File: src/rtl/param_stack.sv
// rtl/param_stack.sv - parametrised LIFO stack with status decode and sticky error flags
//
// Purpose:
//   LIFO stack of DEPTH entries, each DATA_W bits wide. Supports push, pop,
//   simultaneous push+pop (replace-top, or bypass when empty) and a registered
//   pop data port. Status outputs decode combinationally from the count register.
//   Rejected pushes/pops set sticky overflow/underflow flags, cleared by err_clr.
//
// Ports:
//   clk          in   1         clock, rising edge
//   reset        in   1         asynchronous active-high reset
//   pushenbl     in   1         push request
//   popenbl      in   1         pop request
//   pushdatain   in   DATA_W    data to push
//   err_clr      in   1         clears sticky overflow/underflow (set wins)
//   popdataout   out  DATA_W    popped data, registered, holds when pop_valid=0
//   pop_valid    out  1         popdataout updated this cycle
//   count        out  CW        number of entries held
//   stack_empty  out  1         count == 0
//   stack_full   out  1         count == DEPTH
//   almost_full  out  1         count >= AF_LEVEL
//   overflow     out  1         sticky: a push was rejected
//   underflow    out  1         sticky: a pop was rejected

module param_stack #(
  parameter int  DATA_W   = 12,
  parameter int  DEPTH    = 8,
  parameter int  AF_LEVEL = 6,
  localparam int CW       = $clog2(DEPTH + 1)
) (
  input  logic              clk,
  input  logic              reset,
  input  logic              pushenbl,
  input  logic              popenbl,
  input  logic [DATA_W-1:0] pushdatain,
  input  logic              err_clr,
  output logic [DATA_W-1:0] popdataout,
  output logic              pop_valid,
  output logic [CW-1:0]     count,
  output logic              stack_empty,
  output logic              stack_full,
  output logic              almost_full,
  output logic              overflow,
  output logic              underflow
);

  // Address width for the storage array; DEPTH >= 2 so $clog2 is at least 1.
  localparam int AW = (DEPTH > 1) ? $clog2(DEPTH) : 1;

  // Storage is deliberately not reset so it can map onto plain flops/LUT RAM.
  logic [DATA_W-1:0] mem_q [DEPTH];

  logic [CW-1:0]     count_q, count_d;
  logic [DATA_W-1:0] popdata_q, popdata_d;
  logic              pop_valid_q, pop_valid_d;
  logic              overflow_q, overflow_d;
  logic              underflow_q, underflow_d;

  logic              is_empty, is_full;
  logic [AW-1:0]     top_idx;
  logic [AW-1:0]     free_idx;
  logic [DATA_W-1:0] top_data;

  logic              do_push, do_pop, do_replace, do_bypass;
  logic              ovf_event, unf_event;
  logic              mem_we;
  logic [AW-1:0]     mem_widx;

  // ------------------------------------------------------------------
  // Status decode from the count register
  // ------------------------------------------------------------------
  assign is_empty = (count_q == '0);
  assign is_full  = (count_q == CW'(DEPTH));

  // Both indices are forced to 0 on the boundary case where they would be
  // meaningless, so a non-power-of-2 DEPTH never addresses past DEPTH-1.
  assign top_idx  = is_empty ? '0 : AW'(count_q - CW'(1));
  assign free_idx = is_full  ? '0 : AW'(count_q);
  assign top_data = mem_q[top_idx];

  // ------------------------------------------------------------------
  // Per-edge action decode
  // ------------------------------------------------------------------
  always_comb begin
    do_push    = 1'b0;
    do_pop     = 1'b0;
    do_replace = 1'b0;
    do_bypass  = 1'b0;
    ovf_event  = 1'b0;
    unf_event  = 1'b0;

    unique case ({pushenbl, popenbl})
      2'b10: begin
        do_push   = ~is_full;
        ovf_event = is_full;
      end
      2'b01: begin
        do_pop    = ~is_empty;
        unf_event = is_empty;
      end
      2'b11: begin
        // Replace-top is legal when full; bypass is legal when empty.
        do_replace = ~is_empty;
        do_bypass  = is_empty;
      end
      default: ;
    endcase
  end

  // ------------------------------------------------------------------
  // Next-state logic
  // ------------------------------------------------------------------
  always_comb begin
    count_d     = count_q;
    popdata_d   = popdata_q;
    pop_valid_d = 1'b0;
    mem_we      = 1'b0;
    mem_widx    = free_idx;

    if (do_push) begin
      mem_we   = 1'b1;
      mem_widx = free_idx;
      count_d  = count_q + CW'(1);
    end

    if (do_pop) begin
      popdata_d   = top_data;
      pop_valid_d = 1'b1;
      count_d     = count_q - CW'(1);
    end

    if (do_replace) begin
      // Old top leaves through the pop port while the new word overwrites it.
      popdata_d   = top_data;
      pop_valid_d = 1'b1;
      mem_we      = 1'b1;
      mem_widx    = top_idx;
    end

    if (do_bypass) begin
      popdata_d   = pushdatain;
      pop_valid_d = 1'b1;
    end

    // Clear first, then let a same-edge event re-set the flag.
    overflow_d  = (overflow_q  & ~err_clr) | ovf_event;
    underflow_d = (underflow_q & ~err_clr) | unf_event;
  end

  // ------------------------------------------------------------------
  // State registers
  // ------------------------------------------------------------------
  always_ff @(posedge clk or posedge reset) begin
    if (reset) begin
      count_q     <= '0;
      popdata_q   <= '0;
      pop_valid_q <= 1'b0;
      overflow_q  <= 1'b0;
      underflow_q <= 1'b0;
    end else begin
      count_q     <= count_d;
      popdata_q   <= popdata_d;
      pop_valid_q <= pop_valid_d;
      overflow_q  <= overflow_d;
      underflow_q <= underflow_d;
    end
  end

  always_ff @(posedge clk) begin
    if (mem_we) begin
      mem_q[mem_widx] <= pushdatain;
    end
  end

  // ------------------------------------------------------------------
  // Outputs
  // ------------------------------------------------------------------
  assign popdataout  = popdata_q;
  assign pop_valid   = pop_valid_q;
  assign count       = count_q;
  assign stack_empty = is_empty;
  assign stack_full  = is_full;
  assign almost_full = (count_q >= CW'(AF_LEVEL));
  assign overflow    = overflow_q;
  assign underflow   = underflow_q;

endmodule

File: config.mk
export PLATFORM = asap7
export DESIGN_NAME = param_stack
export DESIGN_NICKNAME = d
export VERILOG_FILES = /design/src/rtl/param_stack.sv
export SDC_FILE = /design/constraint.sdc
export NUM_CORES = 1
export LEC_CHECK = 0
export ABC_AREA = 1
export BUFFER_PORTS_ARGS = -buffer_cell BUFx4_ASAP7_75t_R
export CORE_ASPECT_RATIO = 0.75
export CORE_MARGIN = 1
export CORE_UTILIZATION = 32
export CORNER = BC
export DETAILED_ROUTE_END_ITERATION = 10
export GPL_TIMING_DRIVEN = 0
export SLEW_MARGIN = 10
export SYNTH_ARGS = -nofsm -noshare
export SYNTH_HDL_FRONTEND = slang
export SYNTH_SLANG_ARGS = --single-unit
File: constraint.sdc
# times in ps, capacitances in fF
create_clock -name clk -period 730 [get_ports clk]
set_clock_uncertainty 5 [all_clocks]
set_input_delay 73 -clock clk [delete_from_list [all_inputs] [get_ports clk]]
set_output_delay 73 -clock clk [all_outputs]
set_load 10 [all_outputs]
# ---- Yosys cells after proc, flatten, opt, wreduce, memory -nomap -nowiden
# Memory sizes are Yosys's and may differ from the RTL's.
# Cells that the tools add are included.
# Widths: inputs -> output; s select.
dict set report word_totals {
  regBits 19
  ram_bits 96
  input_bits 17
  out_inout_bits 22
  word_cells 44
  mem_count 1
}
# memory depth width read_ports rd_ports_with_merged_regs write_ports line
set mem_list {}
lappend mem_list {mem_q 8 12 1 0 1 51} ;# logic [DATA_W-1:0] mem_q [DEPTH];
dict set report classes {
  add_sub_neg 2
  n_lt_le_gt_ge 1
  eq_ne 4
  muxes 21
  bitwise 7
  reduce_logical 3
}
# cell n
set op_table {}
lappend op_table {{$mux 12} 3}
lappend op_table {{$mux 1} 13}
lappend op_table {{$mux 3} 3}
lappend op_table {{$mux 4} 2}
lappend op_table {{$add 4x1->4 const B} 1}
lappend op_table {{$eq 2x2->1 const B} 2}
lappend op_table {{$eq 4x4->1 const B} 1}
lappend op_table {{$ge 4x3->1 const B} 1}
lappend op_table {{$logic_not 4->1} 1}
lappend op_table {{$sub 4x1->4 const B} 1}
lappend op_table {{$not 1->1} 3}
lappend op_table {{$reduce_bool 3->1} 1}
lappend op_table {{$and 1x1->1} 2}
lappend op_table {{$eq 2x1->1 const B} 1}
lappend op_table {{$or 1x1->1} 2}
lappend op_table {{$reduce_bool 2->1} 1}

# ---- Depth between registers and ports, before layout
# Gate-level depths: netlist of run 1.
dict set report logic_depth {
  word_depth 7
  depth_mapped 12
  depth_no_buf 10
}

# ---- Worst setup path after synthesis of run 1
# OpenSTA, ideal clock, no wires.
dict set report synth_timing {
  path_type {register to register}
  start {register count_q[2], in the netlist count[2]}
  end {memory mem_q[6][10]}
  setup_ps 11.4
  arrival_time_ps 264.5
  required_ps 713.6
  slack_ps 449.2
  stages_incl_launch_ff 10
  n_path_buf 2
  synth_period_minus_slack_ps 280.8
  path_cell_list {DFFASRHQNx1 INVx1 NOR2x1 AO21x1 NAND2x1 NAND2x1 BUFx3 BUFx2 OAI21x1 OAI21x1}
}
dict set report synth_between {
  elab_chain_cells 7
  word_cells_on_any_way 14
}
# item line
set synth_rtl {}
lappend synth_rtl {{start: declaration} 53} ;# logic [CW-1:0] count_q, count_d;
lappend synth_rtl {{start signal: assignment} 161} ;# count_q <= count_d;
lappend synth_rtl {{$eq 4x4->1} 73} ;# assign is_full = (count_q == CW'(DEPTH));
lappend synth_rtl {{$not 1->1} 94} ;# do_push = ~is_full;
lappend synth_rtl {{$mux 1} 92} ;# unique case ({pushenbl, popenbl})
lappend synth_rtl {{$mux 1} 120} ;# if (do_push) begin
lappend synth_rtl {{$mux 1} 132} ;# if (do_replace) begin
lappend synth_rtl {{$mux 1} 170} ;# if (mem_we) begin
lappend synth_rtl {{$mux 1 (implied by the code)} 171} ;# mem_q[mem_widx] <= pushdatain;
lappend synth_rtl {{end: declaration} 51}
# Parallel ways exist; a longest one is shown, timed or not.

# ---- Final worst setup path of run 1
dict set report layout_timing {
  start {register count_q[2], in the netlist count[2]}
  end {output stack_empty}
}
dict set report layout_between {
  elab_chain_cells 1
}
# item line
set layout_rtl {}
lappend layout_rtl {{$logic_not 4->1} 72} ;# assign is_empty = (count_q == '0);
lappend layout_rtl {{end: declaration} 40} ;# output logic stack_empty,
# No other way between the ends.

==> flow_metrics.env, run 1 <==
export IMPL_clkTransAtPathRegs_ps=11
export IMPL_yosys_area_share_simple=0.253
export IMPL_cts_resized_gates=0
export IMPL_cts_buffer_depth=2
export IMPL_timing_final_crit_period_ps=337
export IMPL_p_leak_nw=61.0
export IMPL_hp_class="input pin to register"
export IMPL_num_io_pins=39
export IMPL_drtIter0Drc=142
export IMPL_synth_warnings=1
export IMPL_hpwl_mm=1.92
export IMPL_die_width_um=22.5
export IMPL_ir_worst_vdd_uv=4120
export IMPL_numCtsBuffers=17
export IMPL_max_freq_mhz=2960
export IMPL_grt_pass1_vias=6242
export IMPL_fin_tns_setup_ps=0
export IMPL_synth_distinct_cells=21
export IMPL_finalCritPeriodShare=0.462
export IMPL_endpoint_kind="output pin"
export IMPL_drtPass1Iterations=3
export IMPL_setup_violations=0
export IMPL_cts_tree="built"
export IMPL_io_buffers=29
export IMPL_slew_headroom=0.622
export IMPL_wl_per_cell_um=2.46
export IMPL_synth_area_top_cells="DFFHQNx1 (28%), OAI21x1 (14%), NAND2x1 (9.2%), AOI21x1 (9.1%), NOR3x1 (7.4%)"
export IMPL_required_ps=652
export IMPL_row_count=56
export IMPL_fill_cells=1520
export IMPL_r2r_end="mem_q[6][4]"
export IMPL_cts_sinks=115
export IMPL_crit_arrival_ps=259
export IMPL_drive_gt1_frac=0.205
export IMPL_n_antenna_cell=0
export IMPL_grt_overflow=0
export IMPL_drt_m2_wl_mm=1.15
export IMPL_finalWeightedCongestion=0.615
export IMPL_wl_m3_mm=1.10
export IMPL_synthCells=806
export IMPL_cp_max_fo=10
export IMPL_crit_path_end="stack_empty"
export IMPL_drv_slew=0
export IMPL_vias=6863
export IMPL_cts_setup_buffers=0
export IMPL_cp_startpoint="count[2]"
export IMPL_r2r_setup_slack_ps=437
export IMPL_seqCellArea_um2=35.2
export IMPL_dp_cells=965
export IMPL_dr_wl_m4_um=153
export IMPL_yosysTopAreaCell="DFFHQNx1"
export IMPL_status="finished, final reports clean"
export IMPL_ctsHtreeMaxLevel=4
export IMPL_grt_pass1_wl_mm=3.65
export IMPL_grt_start_max_net_pins=20
export IMPL_hold_violations=0
export IMPL_worstSetupPathType="register to output pin"
export IMPL_crit_path_start_kind="register"
export IMPL_dieArea_um2=392
export IMPL_worst_r2r_cell_count=10
export IMPL_syn_to_final_growth_pct=12.5
export IMPL_synth_comb_area_leader="compound AO/OA/AOI/OAI gates"
export IMPL_worst_slew_pin_transition_ps=121
export IMPL_synth_avg_cell_area_um2=0.126
export IMPL_power_density_nw_per_um2=18200
export IMPL_initial_utilization=0.327
export IMPL_clk_latency_ps=65
export IMPL_synthXorXnorAreaFrac=0.00633
export IMPL_via_per_inst=6.88
export IMPL_final_cells=997
export IMPL_grt_use_total=0.0785
export IMPL_routed_wl_mm=2.46
export IMPL_core_um2=309
export IMPL_ys_seq_elements=115
export IMPL_max_cap_violations=0
export IMPL_synth_top_area_frac=0.276
export IMPL_fp_dieH_um=17.4
export IMPL_synth_compound_area_share=0.297
export IMPL_rsz0062_at_grt="false"
export IMPL_reg2reg_from="count[2]"
export IMPL_seq_area_frac_synth=0.347
export IMPL_yosys_area_share_adder=0
export IMPL_syn_area_um2=101
export IMPL_cts_root_buf="BUFx4"
export IMPL_drcViolationCount=0
export IMPL_ant_nets=0
export IMPL_cts_hold_buf=0
export IMPL_multi_input_area_um2=56.3
export IMPL_num_nets_final=889
==> cell families (layout without fill, tap and decap cells) <==
kind of cell,Yosys count,after routing
buffers and inverters,167,228
AO/OA/AOI/OAI,271,271
AND/OR/NAND/NOR,248,248
other,1,19
flip-flops,115,115
XOR/XNOR,4,4
==> stage by stage <==
step           setup WS [ps]  area (um2)  power [W]  hold WS, ps   util
5_1_grt                  382         114    0.00215         24.5  0.368
3_5_place_dp             443         108    0.00177         37.4  0.350
4_1_cts                  390         114    0.00208         24.2  0.368
6_report                 393         114    0.00208         27.5  0.368
3_3_place_gp             442         108    0.00177         37.3  0.350
2_1_floorplan            449         102    0.00158         36.3      -
==> synthesized netlist by cell type <==
cell	instances
OAI21x1	123
NAND2x1	106
INVx1	97
DFFHQNx1	96
AOI21x1	79
NOR2x1	74
BUFx2	48
NOR3x1	47
AO21x1	41
OA21x2	25
DFFASRHQNx1	19
AND2x2	13
BUFx3	12
INVx2	6
NOR2x2	5
BUFx6f	4
XOR2x2	4
NAND2x2	3
AO32x1	2
AOI211x1	1
TIEHIx1	1
==> how the worst min path moves through the flow <==
stage / from / to / slack [ps] / depth (start not counted)
after global routing: err_clr / underflow / 24 / 3
final: err_clr / underflow / 27 / 3
after detailed placement: mem_q[6][10] / mem_q[6][10] / 37 / 3
after global placement: mem_q[6][10] / mem_q[6][10] / 37 / 3
after CTS: err_clr / underflow / 24 / 3
after floorplan: mem_q[6][10] / mem_q[6][10] / 36 / 3
==> layer usage <==
layer,up-vias,track usage,share of wire
M3,237,0.140,0.45
M6,0,0,0
M7,-,0,0
M2,3890,0.206,0.47
M1,2697,-,-
M4,39,0.0222,0.062
M5,0,0.0165,0.020
==> where the power goes <==
part	switching (W)	internal (W)	total (W)	leakage (nW)
Sequential	0.0000745	0.000447	0.000522	16.9
Combinational	0.000830	0.000415	0.00124	38.8
Clock	0.000108	0.000204	0.000312	5.25
Total	0.00101	0.00107	0.00208	61.0
==> layout by cell type, fill, tap and decap left out, drive strengths merged <==
cell and count:
BUF 120, NOR3 47, XOR2 4, OAI21 123, AO21 41, AOI21 79, AND2 13, DFFASRHQN 19
AO32 2, NAND2 109, AOI211 1, INV 108, OA21 25, DFFHQN 96, TIEHI 19, NOR2 79
==> worst max-delay path: stages, from the launching register on <==
cell	delay [ps]
DFFASRHQNx1	54
NAND2x1	27
NOR2x2	31
BUFx2	42
BUFx4	36
==> layout make-up <==
cell class,count,share of cell area
Inverter,103,0.0403
Tap cell,112,0.0287
Multi-Input combinational cell,523,0.494
Buffer,64,0.0450
Tie cell,19,0.00729
Clock buffer,27,0.0466
Sequential cell,115,0.309
Timing Repair Buffer,29,0.0260
Clock inverter,5,0.00320
==> sequential cells by signal, indices dropped and copies added (netlist names) <==
| register | flops |
|---|---|
| mem_q | 96 |
| popdataout | 12 |
| overflow | 1 |
| underflow | 1 |
| count | 4 |
| pop_valid | 1 |
Power figures use the tool's default switching activity.
==> inputs of run 2 (changes only) <==
Clock period 730 ps to 300 ps, I/O delays scaled along.
==> run 2 against run 1 <==
Net effect:
- setup slack lost 380 ps
- critical path depth grew 7
- sequential share of layout area shrank 0.66 points
- global-route usage grew 0.11 points
- sequential power grew 140%
- core utilization grew 0.80 points
- non-clock buffer count grew 33
- first-iteration DRC count shrank 14%
- sequential cell count is the same
==> flow_metrics.env, run 2 (same netlist as run 1, synthesis figures left out) <==
export IMPL_p_sw_w=0.00247
export IMPL_finalCritPeriodShare=0.965
export IMPL_largest_register="mem_q"
export IMPL_ant_nets=0
export IMPL_finalPower_w=0.00507
export IMPL_drv_slew=0
export IMPL_grt_start_max_net_pins=20
export IMPL_via_per_inst=6.78
export IMPL_r2r_end="mem_q[6][4]"
export IMPL_worst_slew_pin_transition_ps=121
export IMPL_drtPass1Iterations=4
export IMPL_routed_wl_mm=2.49
export IMPL_grt_use_total=0.0797
export IMPL_drcViolationCount=0
export IMPL_endpoint_kind="register"
export IMPL_hp_class="input pin to register"
export IMPL_ir_worst_vdd_uv=10000
export IMPL_initial_utilization=0.327
export IMPL_clkPwrFrac=0.150
export IMPL_syn_to_final_growth_pct=15.0
export IMPL_internal_power_w=0.00260
export IMPL_fin_tns_setup_ps=0
export IMPL_final_common_cell="OAI21x1"
export IMPL_holdPathStages=4
export IMPL_numCtsBuffers=17
export IMPL_cpPeakStageDelay_ps=38
export IMPL_grt_pass1_wl_mm=3.71
export IMPL_ctsHtreeMaxLevel=4
export IMPL_p_leak_nw=62.6
export IMPL_drive_gt1_frac=0.234
export IMPL_grt_overflow=0
export IMPL_cts_sinks=115
export IMPL_hold_path_end="mem_q[1][4]"
export IMPL_io_buffers=29
export IMPL_slew_headroom=0.621
export IMPL_dp_cells=965
export IMPL_timing_hold_ws_ps=2.97
export IMPL_setup_violations=0
export IMPL_rsz0062_at_grt="false"
export IMPL_post_route_util=0.376
export IMPL_wl_per_cell_um=2.42
export IMPL_grt_pass1_vias=6434
export IMPL_p_sw_frac=0.487
export IMPL_timing_critical_path_slowest_stage_cell="DFFASRHQNx1"
export IMPL_drtIter0Drc=122
export IMPL_required_ps=342
export IMPL_dieArea_um2=392
export IMPL_fill_cells=1540
export IMPL_worst_r2r_cell_count=11
export IMPL_max_cap_violations=0
export IMPL_fp_dieH_um=17.4
export IMPL_clkTransAtPathRegs_ps=11
export IMPL_crit_arrival_ps=332
export IMPL_cts_tree="built"
export IMPL_comb_power_share=0.599
export IMPL_cts_buffer_depth=2
export IMPL_status="finished, final reports clean"
export IMPL_n_antenna_cell=0
export IMPL_power_density_nw_per_um2=43600
export IMPL_worstPathCellList="BUFx3, NAND2x2, NOR2x2, NOR2x2, OAI21x1, INVx2, NAND2x2, INVx2, NAND2x1, BUFx3, OAI21x1"
export IMPL_final_cell_mix="OAI21x1 (123), NAND2x1 (105), INVx1 (97)"
export IMPL_crit_path_start_kind="register"
export IMPL_cts_root_buf="BUFx4"
export IMPL_share_seq_of_total_power=0.251
export IMPL_max_freq_mhz=3450
export IMPL_multi_input_area_um2=56.4
export IMPL_hp_start="pushdatain[4]"
export IMPL_num_io_pins=39
export IMPL_timing_final_crit_period_ps=290
export IMPL_seqCellArea_um2=35.2
export IMPL_clk_latency_ps=64
export IMPL_r2r_setup_slack_ps=10
export IMPL_num_nets_final=922
export IMPL_vias=6983
export IMPL_cp_max_fo=10
export IMPL_finalWeightedCongestion=0.615
export IMPL_final_cells=1030
export IMPL_reg2reg_from="count[0]"
export IMPL_core_um2=309
export IMPL_hold_violations=0
export IMPL_die_width_um=22.5
export IMPL_hpwl_mm=1.92
export IMPL_largest_register_ffs=96
export IMPL_worstSetupPathType="register to register"
export IMPL_row_count=56
## run 2: changes by cell type in the layout (fill, tap and decap cells not counted), sizes merged
cell  before  now
BUF      120  153
## run 2: metrics by stage
stage          cell area, um2  setup WS, ps
5_1_grt                   116          2.19
6_report                  116          10.4
3_5_place_dp              108          15.8
4_1_cts                   116          2.60
2_1_floorplan             102          19.2
3_3_place_gp              108          15.9
## run 2: power groups by stage
stage	Sequential, W	Clock (W)	Combinational, W
after CTS	0.00127	0.000766	0.00304
after global routing	0.00129	0.000788	0.00318
after detailed placement	0.00129	0	0.00302
after global placement	0.00129	0	0.00301
final	0.00127	0.000761	0.00304
after floorplan	0.00127	0	0.00257
## run 2: repair_timing
item                       in CTS  in global routing
hold buffers                   32                  1
resized for setup               0                  2
setup endpoints to repair       0                 13
setup buffers                   0                  0
hold endpoints to repair       65                  1
## run 2: how the worst max path moves through the flow
| stage | startpoint | to | slack, ps | cells after the start |
|---|---|---|---|---|
| 5_1_grt | count[0] | mem_q[2][4] | 2 | 11 |
| 2_1_floorplan | count[2] | mem_q[6][10] | 19 | 9 |
| 6_report | count[0] | mem_q[6][4] | 10 | 11 |
| 3_5_place_dp | count[2] | mem_q[6][5] | 16 | 10 |
| 3_3_place_gp | count[2] | mem_q[2][9] | 16 | 10 |
| 4_1_cts | count[2] | stack_empty | 3 | 4 |
## run 2: metal layers
metal  track usage  vias up  wire length [um]
M7               0        -                 0
M6               0        0                 0
M5          0.0159        0                45
M4          0.0217       41               159
M3           0.144      252              1130
M2           0.208     3927              1150
M1               -     2763                 -
## run 2: cell type report
type                    instances  share of cell area
well taps                     112              0.0280
flip-flops and latches        115               0.302
plain buffers                  64              0.0442
clock buffers                  27              0.0456
clock inverters                 5             0.00313
tie cells                      19             0.00714
repair buffers                 62              0.0461
inverters                     103              0.0394
multi-input cells             523               0.484
## run 2: worst max-delay path, delay by kind of cell (launching register included)
family | cells | cell delay (ps)
AND/OR/NAND/NOR | 5 | 110
buffers and inverters | 4 | 76
flip-flops | 1 | 38
AO/OA/AOI/OAI | 2 | 33
==> inputs of run 3 (changes only) <==
Settings changed: BUFFER_PORTS_ARGS -buffer_cell BUFx4_ASAP7_75t_R to -buffer_cell BUFx2_ASAP7_75t_R, CORE_UTILIZATION 32 to 43.
==> run 3 against run 2 <==
Net effect:
- via count rose by 2.7%
- worst hold slack worse by 1.1 ps
- critical path depth fell by 1
- setup slack got worse by 2.2 ps
- critical path type unchanged
==> flow_metrics.env, run 3 (same netlist as run 1, synthesis figures left out) <==
export IMPL_multi_input_area_um2=56.3
export IMPL_max_cap_violations=0
export IMPL_numCtsBuffers=17
export IMPL_required_ps=344
export IMPL_status="finished, final reports clean"
export IMPL_grt_start_max_net_pins=20
export IMPL_grt_overflow=0
export IMPL_final_common_cell="OAI21x1"
export IMPL_via_per_inst=7.15
export IMPL_drv_slew=0
export IMPL_hold_violations=0
export IMPL_grt_pass1_vias=6518
export IMPL_largest_register_ffs=96
export IMPL_ant_nets=0
export IMPL_wl_per_cell_um=2.55
export IMPL_slew_headroom=0.625
export IMPL_drtIter0Drc=160
export IMPL_grt_pass1_wl_mm=3.76
export IMPL_cts_sinks=115
export IMPL_n_antenna_cell=0
export IMPL_dieArea_um2=302
export IMPL_crit_path_start_kind="register"
export IMPL_initial_utilization=0.443
export IMPL_seqCellArea_um2=35.2
export IMPL_finalCritPeriodShare=0.973
export IMPL_row_count=48
export IMPL_fp_dieH_um=15.3
export IMPL_vias=7174
export IMPL_syn_to_final_growth_pct=12.4
export IMPL_drive_gt1_frac=0.225
export IMPL_max_freq_mhz=3430
export IMPL_ctsHtreeMaxLevel=4
export IMPL_io_buffers=29
export IMPL_largest_register="mem_q"
export IMPL_p_leak_nw=60.5
export IMPL_worst_slew_pin_transition_ps=120
export IMPL_fin_tns_setup_ps=0
export IMPL_routed_wl_mm=2.56
export IMPL_cts_setup_buffers=0
export IMPL_drcViolationCount=0
export IMPL_timing_final_crit_period_ps=292
export IMPL_finalPower_w=0.00497
export IMPL_cts_root_buf="BUFx4"
export IMPL_final_cell_mix="OAI21x1 (123), NAND2x1 (106), BUFx2 (102)"
export IMPL_crit_arrival_ps=336
export IMPL_grt_use_total=0.106
export IMPL_power_density_nw_per_um2=43700
export IMPL_setup_violations=0
export IMPL_die_width_um=19.7
export IMPL_cts_tree="built"
export IMPL_fill_cells=1182
export IMPL_endpoint_kind="register"
export IMPL_hpwl_mm=1.98
export IMPL_hp_class="input pin to register"
export IMPL_cts_buffer_depth=2
export IMPL_num_nets_final=912
export IMPL_core_um2=229
export IMPL_num_io_pins=39
export IMPL_clk_latency_ps=63
export IMPL_ir_worst_vdd_uv=9580
export IMPL_cp_max_fo=10
export IMPL_finalWeightedCongestion=0.612
export IMPL_worstSetupPathType="register to register"
export IMPL_rsz0062_at_grt="false"
export IMPL_drtPass1Iterations=4
export IMPL_clkTransAtPathRegs_ps=11
## run 3: changes by cell type in the layout (fill, tap and decap cells not counted), sizes merged
| cell | before | now |
|---|---|---|
| BUF | 153 | 142 |
| INV | 108 | 109 |
## run 3: critical path: stages, from the launching register on
cell and delay, ps:
DFFASRHQNx1 55, NAND2x1 28, INVx1 18, NAND2x2 21
NAND2x1 14, OAI21x1 27, NOR2x1 28, INVx2 22
BUFx2 33, OAI21x1 13, OAI21x1 7
## run 3: layout make-up
| type | count | area share |
|---|---|---|
| Multi-Input combinational cell | 523 | 0.495 |
| Sequential cell | 115 | 0.309 |
| Buffer | 64 | 0.0452 |
| Clock buffer | 26 | 0.0417 |
| Inverter | 103 | 0.0403 |
| Timing Repair Buffer | 52 | 0.0333 |
| Tap cell | 96 | 0.0246 |
| Tie cell | 19 | 0.00730 |
| Clock inverter | 6 | 0.00410 |
## run 3: path summary, 6_finish.rpt
check,start,end,slack (ps),cells after the start
max in group asynchronous,reset,popdataout[5],252,4
max reg2reg,count[2],mem_q[2][3],8,10
max,count[2],mem_q[2][3],8,10
min reg2reg,mem_q[1][11],mem_q[1][11],40,3
min in group asynchronous,reset,popdataout[4],14,4
min,pushdatain[1],mem_q[0][1],2,4
## run 3: layer usage
metal | global-route usage | wire [um]
M7 | 0 | 0
M6 | 0 | 6
M5 | 0.0207 | 46
M4 | 0.0377 | 236
M3 | 0.194 | 1140
M2 | 0.266 | 1130
## run 3: report_power, final
group,switching [W],internal [W]
Combinational,0.00199,0.000978
Sequential,0.000210,0.00109
Clock,0.000260,0.000443
Total,0.00246,0.00251
## run 3: per-stage QoR
stage               instances  hold WS (ps)  setup WS, ps  cell area, um2  utilization
floorplan                 824          28.5          19.2             102            -
global placement          949          38.7          16.7             107        0.468
detailed placement        949          38.9          18.4             107        0.468
CTS                      1004         0.493          7.21             114        0.498
global route             1004         0.132          1.10             114        0.498
finish                   1004          1.83          8.24             114        0.498
## run 3: what timing repair did
item | CTS | global route
hold endpoints to repair | 65 | 0
hold buffers | 23 | 0
endpoints found under the setup margin | 0 | 1
gates resized for setup | 0 | 1
